**src/rtl/matrix_pkg.sv**
```systemverilog
// Shared matrix-bus constants and helpers for the matrix calculator datapath.
package matrix_pkg;

  localparam int unsigned DIM_MAX = 5;
  localparam int unsigned ELEM_W  = 8;
  localparam int unsigned DIM_W   = 3;
  localparam int unsigned SLOT_W  = DIM_MAX * DIM_MAX * ELEM_W;
  localparam int unsigned BUS_W   = 2 * SLOT_W;

  // Bit offset of element (r,c) in the given slot; rows use a fixed stride of DIM_MAX.
  function automatic int unsigned elem_idx(input int unsigned slot,
                                           input int unsigned r,
                                           input int unsigned c);
    return slot * SLOT_W + (r * DIM_MAX + c) * ELEM_W;
  endfunction

  function automatic logic dims_legal(input logic [DIM_W-1:0] m,
                                      input logic [DIM_W-1:0] n);
    return (m != '0) && (m <= DIM_W'(DIM_MAX)) &&
           (n != '0) && (n <= DIM_W'(DIM_MAX));
  endfunction

endpackage

```
**src/rtl/transpose_core.sv**
```systemverilog
// Combinational 5x5 transpose of one slot with dimension check and zero-masking.
module transpose_core
  import matrix_pkg::*;
(
  input  logic [DIM_W-1:0]  m_in,
  input  logic [DIM_W-1:0]  n_in,
  input  logic [SLOT_W-1:0] slot_in,
  output logic [DIM_W-1:0]  m_out,
  output logic [DIM_W-1:0]  n_out,
  output logic [SLOT_W-1:0] slot_out,
  output logic              valid
);

  logic legal;

  always_comb begin
    legal    = dims_legal(m_in, n_in);
    valid    = legal;
    m_out    = '0;
    n_out    = '0;
    slot_out = '0;
    if (legal) begin
      m_out = n_in;
      n_out = m_in;
      // Only the n_in x m_in result region is populated; input padding never leaks through.
      for (int unsigned i = 0; i < DIM_MAX; i++) begin
        for (int unsigned j = 0; j < DIM_MAX; j++) begin
          if ((DIM_W'(i) < n_in) && (DIM_W'(j) < m_in)) begin
            slot_out[elem_idx(0, i, j) +: ELEM_W] = slot_in[elem_idx(0, j, i) +: ELEM_W];
          end
        end
      end
    end
  end

endmodule

```
**src/rtl/transpose_unit.sv**
```systemverilog
// Matrix transpose unit: core remap, reset gating and optional output register.
// Define TRANSPOSE_REG_OUT_EN to register all outputs (one-cycle latency).
module transpose_unit
  import matrix_pkg::*;
(
  input  logic              clk,
  input  logic              reset,
  input  logic [DIM_W-1:0]  m_in,
  input  logic [DIM_W-1:0]  n_in,
  input  logic [BUS_W-1:0]  matrices_in,
  output logic [DIM_W-1:0]  m_out,
  output logic [DIM_W-1:0]  n_out,
  output logic [BUS_W-1:0]  matrices_out,
  output logic              valid
);

  logic [DIM_W-1:0]  core_m;
  logic [DIM_W-1:0]  core_n;
  logic [SLOT_W-1:0] core_slot;
  logic              core_valid;

  transpose_core u_core (
    .m_in     (m_in),
    .n_in     (n_in),
    .slot_in  (matrices_in[SLOT_W-1:0]),
    .m_out    (core_m),
    .n_out    (core_n),
    .slot_out (core_slot),
    .valid    (core_valid)
  );

`ifdef TRANSPOSE_REG_OUT_EN
  logic unused_slot1;
  assign unused_slot1 = ^matrices_in[BUS_W-1:SLOT_W];

  always_ff @(posedge clk or posedge reset) begin
    if (reset) begin
      m_out        <= '0;
      n_out        <= '0;
      matrices_out <= '0;
      valid        <= 1'b0;
    end else begin
      m_out        <= core_m;
      n_out        <= core_n;
      matrices_out <= {{SLOT_W{1'b0}}, core_slot};
      valid        <= core_valid;
    end
  end
`else
  logic unused_inputs;
  assign unused_inputs = clk ^ (^matrices_in[BUS_W-1:SLOT_W]);

  always_comb begin
    m_out        = '0;
    n_out        = '0;
    matrices_out = '0;
    valid        = 1'b0;
    if (!reset) begin
      m_out        = core_m;
      n_out        = core_n;
      matrices_out = {{SLOT_W{1'b0}}, core_slot};
      valid        = core_valid;
    end
  end
`endif

endmodule

```
**config.mk**
```make
export PLATFORM = asap7
export DESIGN_NAME = transpose_unit
export DESIGN_NICKNAME = d
export VERILOG_FILES = /design/src/rtl/matrix_pkg.sv /design/src/rtl/transpose_core.sv /design/src/rtl/transpose_unit.sv
export SDC_FILE = /design/constraint.sdc
export NUM_CORES = 1
export LEC_CHECK = 0
export ABC_AREA = 0
export BUFFER_PORTS_ARGS = -buffer_cell BUFx2_ASAP7_75t_R
export CORE_AREA = 1.2 1.2 26.8 27
export CORNER = WC
export DETAILED_ROUTE_END_ITERATION = 10
export DIE_AREA = 0 0 28 28.2
export GPL_TIMING_DRIVEN = 0
export PLACE_DENSITY_LB_ADDON = 0.3
export SLEW_MARGIN = 20
export SYNTH_ARGS = -nofsm -noshare
export SYNTH_HDL_FRONTEND = slang
export SYNTH_SLANG_ARGS = --single-unit
```
**constraint.sdc**
```tcl
# times in ps, capacitances in fF
create_clock -name vclk -period 436
set_input_delay 109 -clock vclk [all_inputs]
set_output_delay 109 -clock vclk [all_outputs]
set_load 5 [all_outputs]
```
======== Word-level counts from Yosys, hierarchy flattened ========
Index checks and enable logic that the tools add are counted.
storage, ports and cells
  word-level logic and storage cells ...... 74
  register bits after elaboration ......... 0
operators by class
  mux-type cells .......................... 32
  magnitude comparators ................... 12
  reduce and logical (&&, ||, !) cells .... 30
operators by type and width
  cell                                                                 count
  200-bit two-way mux                                                  2
  8-bit two-way mux                                                    25
  1-bit logical AND                                                    28
  1-bit by 3-bit < comparator with 1-bit output, first input constant  4
  2-bit by 3-bit < comparator with 1-bit output, first input constant  4
  3-bit two-way mux                                                    4
  3-bit <= comparator, second input constant                           2
  3-bit < comparator, first input constant                             2
  3-bit nonzero test                                                   2
  1-bit two-way mux                                                    1

======== Logic depth before layout (Yosys ltp) ========
Gate-level depths: netlist of the first run.
  word-level depth ........................ 6
  depth in mapped cells ................... 6
  depth with buffers taken out ............ 3

======== Hierarchy ========
Synthesis of the first run repeated with hierarchy kept, for this count alone.
second synthesis, totals
  cell total of the unflattened synthesis .. 702
  area total of the unflattened synthesis .. 67.403 µm²
by module, submodules not included
  module          cells an instance  instances  area an instance (µm²)
  transpose_unit  431                1          42.632
  transpose_core  271                1          24.771

======== Worst setup path before layout of the first run ========
OpenSTA, ideal clock, no wires.
  kind .................................... input port to output port
  start point ............................. in n_in[2]
  end point ............................... out matrices_out[176]
  data required time ...................... 327.0 ps
  path buffers ............................ 2
  data arrival time ....................... 370.7 ps
  path slack .............................. -43.7 ps
  stages on the path ...................... 5
  path through ............................ BUFx4f AOI221x1 AND3x2 BUFx6f AND4x2
between the ends
  word-level cells in the longest chain between the ends .. 5
ends and longest elaborated chain
  element                                                          RTL line                                text
  start: declaration                                               transpose_unit.sv:9                     input logic [DIM_W-1:0] n_in,
  3-bit < comparator / 3-bit nonzero test (equally long branches)  transpose_core.sv:28, matrix_pkg.sv:20
  1-bit logical AND, on equally long branches                      transpose_core.sv:28, matrix_pkg.sv:19
  8-bit two-way mux / 1-bit logical AND (equally long branches)    transpose_core.sv:28, matrix_pkg.sv:20
  200-bit two-way mux (*)                                          transpose_core.sv:22                    if (legal) begin
  200-bit two-way mux (*)                                          transpose_unit.sv:58                    if (!reset) begin
  end: declaration                                                 transpose_unit.sv:13                    output logic [BUS_W-1:0] matrices_out,
Every way passes the cells marked *; elsewhere a longest branch is shown, timed or not.

======== Worst setup path after layout of the first run ========
  start point ............................. in m_in[2]
  end point ............................... out matrices_out[141]
between the ends
  word-level cells in the longest chain between the ends .. 6
ends and longest elaborated chain
  element                                                           RTL line              text
  start: declaration                                                transpose_unit.sv:8   input logic [DIM_W-1:0] m_in,
  3-bit <= comparator / 3-bit nonzero test (equally long branches)  matrix_pkg.sv:19      return (m != '0) && (m <= DIM_W'(DIM_MAX)) &&
  1-bit logical AND (2 in series)                                   matrix_pkg.sv:19
  1-bit logical AND                                                 matrix_pkg.sv:20      (n != '0) && (n <= DIM_W'(DIM_MAX));
  200-bit two-way mux (*)                                           transpose_core.sv:22
  200-bit two-way mux (*)                                           transpose_unit.sv:58
Marks and branches as above.

==> results.ini, run 1 <==
[place]
portBuffers=411
gp_routability_congestion=0.538
placed_cells=1314
dp_hpwl_um=3150

[worst_hold_path]
hold_path_end=matrices_out[34]
hp-class=input port to output pin
hold_path_depth=3
min_from=matrices_in[162]

[sta]
hold_ws_ps=288
tightest_slew_ps=85.9
max_slew_margin_pct=73.2
hold_viol=0
max_freq_ghz=1.93
period_needed_ps=518
layout_setup_ws_ps=-81.8
final_max_slew_viol_count=0
post-route-period-util_pct=119
fin_tns_setup_ps=-12340
setup_viol=207
grt_setup_unrepaired=true

[die]
fp.dieW_um=28
ios=815
start_util_pct=5.98
rows=95
die_area_um2=790
core_area_um2=655
die_y_um=28.2

[global_route]
grt_pass1_wl_um=4650
grt_overflow=0
grt_use_total_pct=4.95
grt_max_degree=12
grt_pass1_vias=6405

[setup_path]
cp_slowest_stage_delay_ps=54
setup.worst_path.class=input port to output pin
slowest_stage=AND3x4
worstPathRequired_ps=327
start_kind=input port
cp-end-kind=output pin
crit_path_start=m_in[2]
crit_chain=BUFx12f, BUFx12f, BUFx3, AO21x1, AND3x4, BUFx6f, AND3x4, BUFx2
critPathMaxFanout=10
arrival_ps=409

[detailed_routing]
wl_m3_um=1220
drt_iter0_drc=16
wl_m4_um=703
ant_nets=0
wirelength_um=3450
via_per_inst=4.51
drc=0
wirelength_m2_um=1170
wl_per_cell_um=2.58
dr.pass1.iters=4
vias=6031

[finish]
antenna_cells=0
regArea_um2=0
area_delta_synth_final_pct=188
final_cells=1336
nClkBuffers=0
nFillCells=2638
seq_cell_count=0
layout-drive-gt1-share_pct=79.3
fin_nets=1508

[pwr]
p_per_area_nw_per_um2=1930
vdd_drop_max_uv=457
switchingPower_mw=0.119
p_int_mw=0.0961
switching_share_pct=54.6
p_seq_share_pct=0
power_frac_comb_pct=100.0
clkPwrFrac_pct=0
total_power_mw=0.217
p_leak_nw=2590

[cts]
cts_hold_buf=0

[synthesis]
synth_fa_ha_area_share_pct=0
synth_simple_gate_area_share_pct=53.1
syn-cell-area_um2=39.2
synth-compound-area-share_pct=1.56
synth_area_leaders=BUFx2, AND2x2, AND3x1
yosysWarnings=1
yosys.area.top_type_share_pct=40.2
ys_types=22
ys_seq_area_share_pct=0
synth_comb_area_leader=simple AND/OR/NAND/NOR gates
synth_top_area_cell=BUFx2
netlist_instances=466
syn_area_per_cell_um2=0.0841
yosys.area_share.xor_xnor_pct=0

[outcome]
status=finished with violations
violations=setup timing

[flow_run]
cap_violations=0

==> power by group through the flow <==
stage	Sequential (mW)	Clock (mW)	Combinational [mW]
2_1_floorplan	0	0	0.137
3_3_place_gp	0	0	0.188
4_1_cts	0	0	0.214
5_1_grt	0	0	0.227
3_5_place_dp	0	0	0.188
6_report	0	0	0.217
==> critical path: cells and delay by family <==
| kind | cells | cell delay (ps) |
|---|---|---|
| buf+inv | 5 | 160 |
| simple gates | 2 | 95 |
| compound gates | 1 | 37 |
==> placed cells by master, fill, tap and decap left out, types with 4 or more instances in the layout <==
cell and count:
OR2x2 4, AND3x1 14, TIELOx1 200, BUFx2 428, AND4x2 24, AND3x4 55, BUFx3 62, AND3x2 13
AND4x1 6, AND2x4 82, BUFx6f 140, BUFx12f 20, AND2x2 25, BUFx4f 14
==> cells in the mapped netlist, drive strengths merged <==
cell	number
AOI21	1
OR3	2
AOI221	1
BUF	231
AND4	30
AO21	2
INV	1
TIELO	1
AND5	2
OA211	1
OR2	4
NAND2	1
AND2	107
AND3	82
==> routing by layer <==
layer	GRT usage (%)	up-vias	share of wire, %
M7	0	-	0
M2	9.22	2700	34
M6	0	2	0
M1	-	2387	-
M3	8.19	682	35
M4	5.06	258	20
M5	2.33	2	10
==> worst max-delay path by stage <==
| stage | end | slack [ps] | cells past startpoint |
|---|---|---|---|
| global placement | matrices_out[147] | -147 | 7 |
| detailed placement | matrices_out[147] | -149 | 7 |
| finish | matrices_out[141] | -82 | 8 |
| floorplan | matrices_out[32] | -33 | 5 |
| CTS | matrices_out[167] | -83 | 8 |
| global route | matrices_out[78] | -93 | 9 |
==> per-stage QoR <==
stage / setup WS, ps / util (%) / area, um2
2_1_floorplan: -33.3 / - / 58.1
3_3_place_gp: -147 / 14.5 / 95.0
3_5_place_dp: -149 / 14.5 / 95.0
4_1_cts: -82.6 / 17.0 / 111
5_1_grt: -92.9 / 17.2 / 113
6_report: -81.8 / 17.2 / 113
==> logic make-up (layout without fill, tap and decap cells) <==
| family | Yosys count | in the layout |
|---|---|---|
| AND/OR/NAND/NOR | 228 | 228 |
| buffers and inverters | 232 | 665 |
| AO/OA/AOI/OAI | 5 | 5 |
| other | 1 | 200 |
==> cell type report <==
class | count | area, um2 | area share, %
buffer | 229 | 19.7 | 17.4
inverter | 1 | 0.0437 | 0.0388
multi-input combinational | 233 | 33.2 | 29.4
tap | 238 | 6.94 | 6.15
tie | 200 | 8.75 | 7.75
timing repair buffer | 435 | 44.3 | 39.2
==> what timing repair did <==
action	4_1_cts	5_1_grt
gates cloned	8	1
gates resized for setup	509	37
endpoints found under the hold margin	0	0
endpoints found under the setup margin	207	207
pin swaps	72	22
setup buffers	13	2
(Power assumes the default switching activity.)
==> inputs of run 2 (changes only) <==
--- a/config.mk
+++ b/config.mk
@@ -7,13 +7,13 @@
 export LEC_CHECK = 0
 export ABC_AREA = 0
 export BUFFER_PORTS_ARGS = -buffer_cell BUFx2_ASAP7_75t_R
-export CORE_AREA = 1.2 1.2 26.8 27
+export CORE_AREA = 1 1 26.6 26.8
 export CORNER = WC
 export DETAILED_ROUTE_END_ITERATION = 10
-export DIE_AREA = 0 0 28 28.2
+export DIE_AREA = 0 0 27.6 27.8
 export GPL_TIMING_DRIVEN = 0
 export PLACE_DENSITY_LB_ADDON = 0.3
-export SLEW_MARGIN = 20
+export SLEW_MARGIN = 5
 export SYNTH_ARGS = -nofsm -noshare
 export SYNTH_HDL_FRONTEND = slang
 export SYNTH_SLANG_ARGS = --single-unit
==> results.ini, run 2 (same netlist as run 1, synthesis figures left out) <==
[sta]
max_slew_margin_pct=73.4
max_freq_ghz=1.92
final_max_slew_viol_count=0
grt_setup_unrepaired=true
tightest_slew_ps=85.1
period_needed_ps=521
hold_viol=0
fin_tns_setup_ps=-12682
setup_viol=205
layout_setup_ws_ps=-85.3
post-route-period-util_pct=120

[finish]
fin_nets=1508
antenna_cells=0
nFillCells=2673
regArea_um2=0
final_common_cell=BUFx2
layout-drive-gt1-share_pct=79.3
nClkBuffers=0
area_delta_synth_final_pct=182
seq_cell_count=0
layout_common_cells=BUFx2, TIELOx1, BUFx6f

[setup_path]
start_kind=input port
crit_buf_inv=5
worstPathRequired_ps=327
crit_family=buffers and inverters
setup.worst_path.class=input port to output pin
cp-end-kind=output pin
critPathMaxFanout=10
crit_chain=BUFx12f, BUFx12f, BUFx3, AO21x1, AND3x4, BUFx6f, AND3x4, BUFx2
cp_slowest_stage_delay_ps=55
slowest_stage=AND3x4
arrival_ps=412
cp_num_cells=8

[die]
fp.dieW_um=27.6
start_util_pct=5.98
die_area_um2=767
core_area_um2=655
rows=95
ios=815
die_y_um=27.8

[detailed_routing]
wirelength_um=3380
via_per_inst=4.54
vias=6072
drt_iter0_drc=53
ant_nets=0
wl_per_cell_um=2.53
drc=0
dr.pass1.iters=2

[place]
dp_hpwl_um=3030
dp_slack_ps=-151
gp_routability_congestion=0.569
portBuffers=411

[pwr]
vdd_drop_max_uv=465
power_frac_comb_pct=100.0
p_seq_share_pct=0
p_int_mw=0.0929
switchingPower_mw=0.118
p_per_area_nw_per_um2=1940
switching_share_pct=55.4
clkPwrFrac_pct=0
p_leak_nw=2470

[global_route]
grt_pass1_wl_um=4420
grt_pass1_vias=6130
grt_max_degree=11
grt_overflow=0
grtUsagem2_pct=9.68
use_m3_pct=8.09
use_m4_pct=4.71
grt_use_total_pct=4.88
busiest_layer=M2

[outcome]
violations=setup timing
status=finished with violations

[flow_run]
cap_violations=0

[cts]
cts_hold_buf=0

[worst_hold_path]
hp-class=input port to output pin
hold_path_depth=3

[run 2: cell count changes in the layout (fill, tap and decap cells not counted), moves of 5 or more]
cell,change
BUFx12f,-5
BUFx2,+38
BUFx3,-12
BUFx4f,-5
BUFx6f,-16
[run 2: metal layers]
| layer | up-vias | wire, um |
|---|---|---|
| M1 | 2387 | - |
| M2 | 2736 | 1210 |
| M3 | 699 | 1200 |
| M4 | 250 | 656 |
| M5 | 0 | 309 |
| M6 | 0 | 0 |
| M7 | - | 0 |
[run 2: final timing paths]
kind,startpoint,to,slack (ps)
max,m_in[2],matrices_out[141],-85
min,matrices_in[160],matrices_out[32],288
[run 2: final cells by class]
cell class	count	area, um2	share of cell area (%)
tap	238	6.94	6.28
tie	200	8.75	7.92
inverter	1	0.0437	0.0396
timing repair buffer	433	41.8	37.9
buffer	231	19.6	17.7
multi-input combinational	233	33.3	30.2
[run 2: per-stage QoR]
stage	cells	hold slack [ps]	util (%)	total power, mW	instance area, um2
final	1336	288	16.9	0.214	110
after global routing	1336	289	16.9	0.222	110
after CTS	1336	288	16.6	0.212	109
after detailed placement	1314	301	14.5	0.188	95.0
after global placement	1314	301	14.5	0.188	95.0
after floorplan	665	247	-	0.137	58.1
[run 2: repair_timing]
action	CTS	global route
setup endpoints to repair	207	207
resized for setup	430	24
setup buffers	14	0
pin swaps	66	26
gates cloned	8	0
[run 2: power by group through the flow]
| stage | combinational, mW | clock (mW) | sequential, mW |
|---|---|---|---|
| after detailed placement | 0.188 | 0 | 0 |
| after global placement | 0.188 | 0 | 0 |
| after floorplan | 0.137 | 0 | 0 |
| after CTS | 0.212 | 0 | 0 |
| after global routing | 0.222 | 0 | 0 |
| final | 0.214 | 0 | 0 |
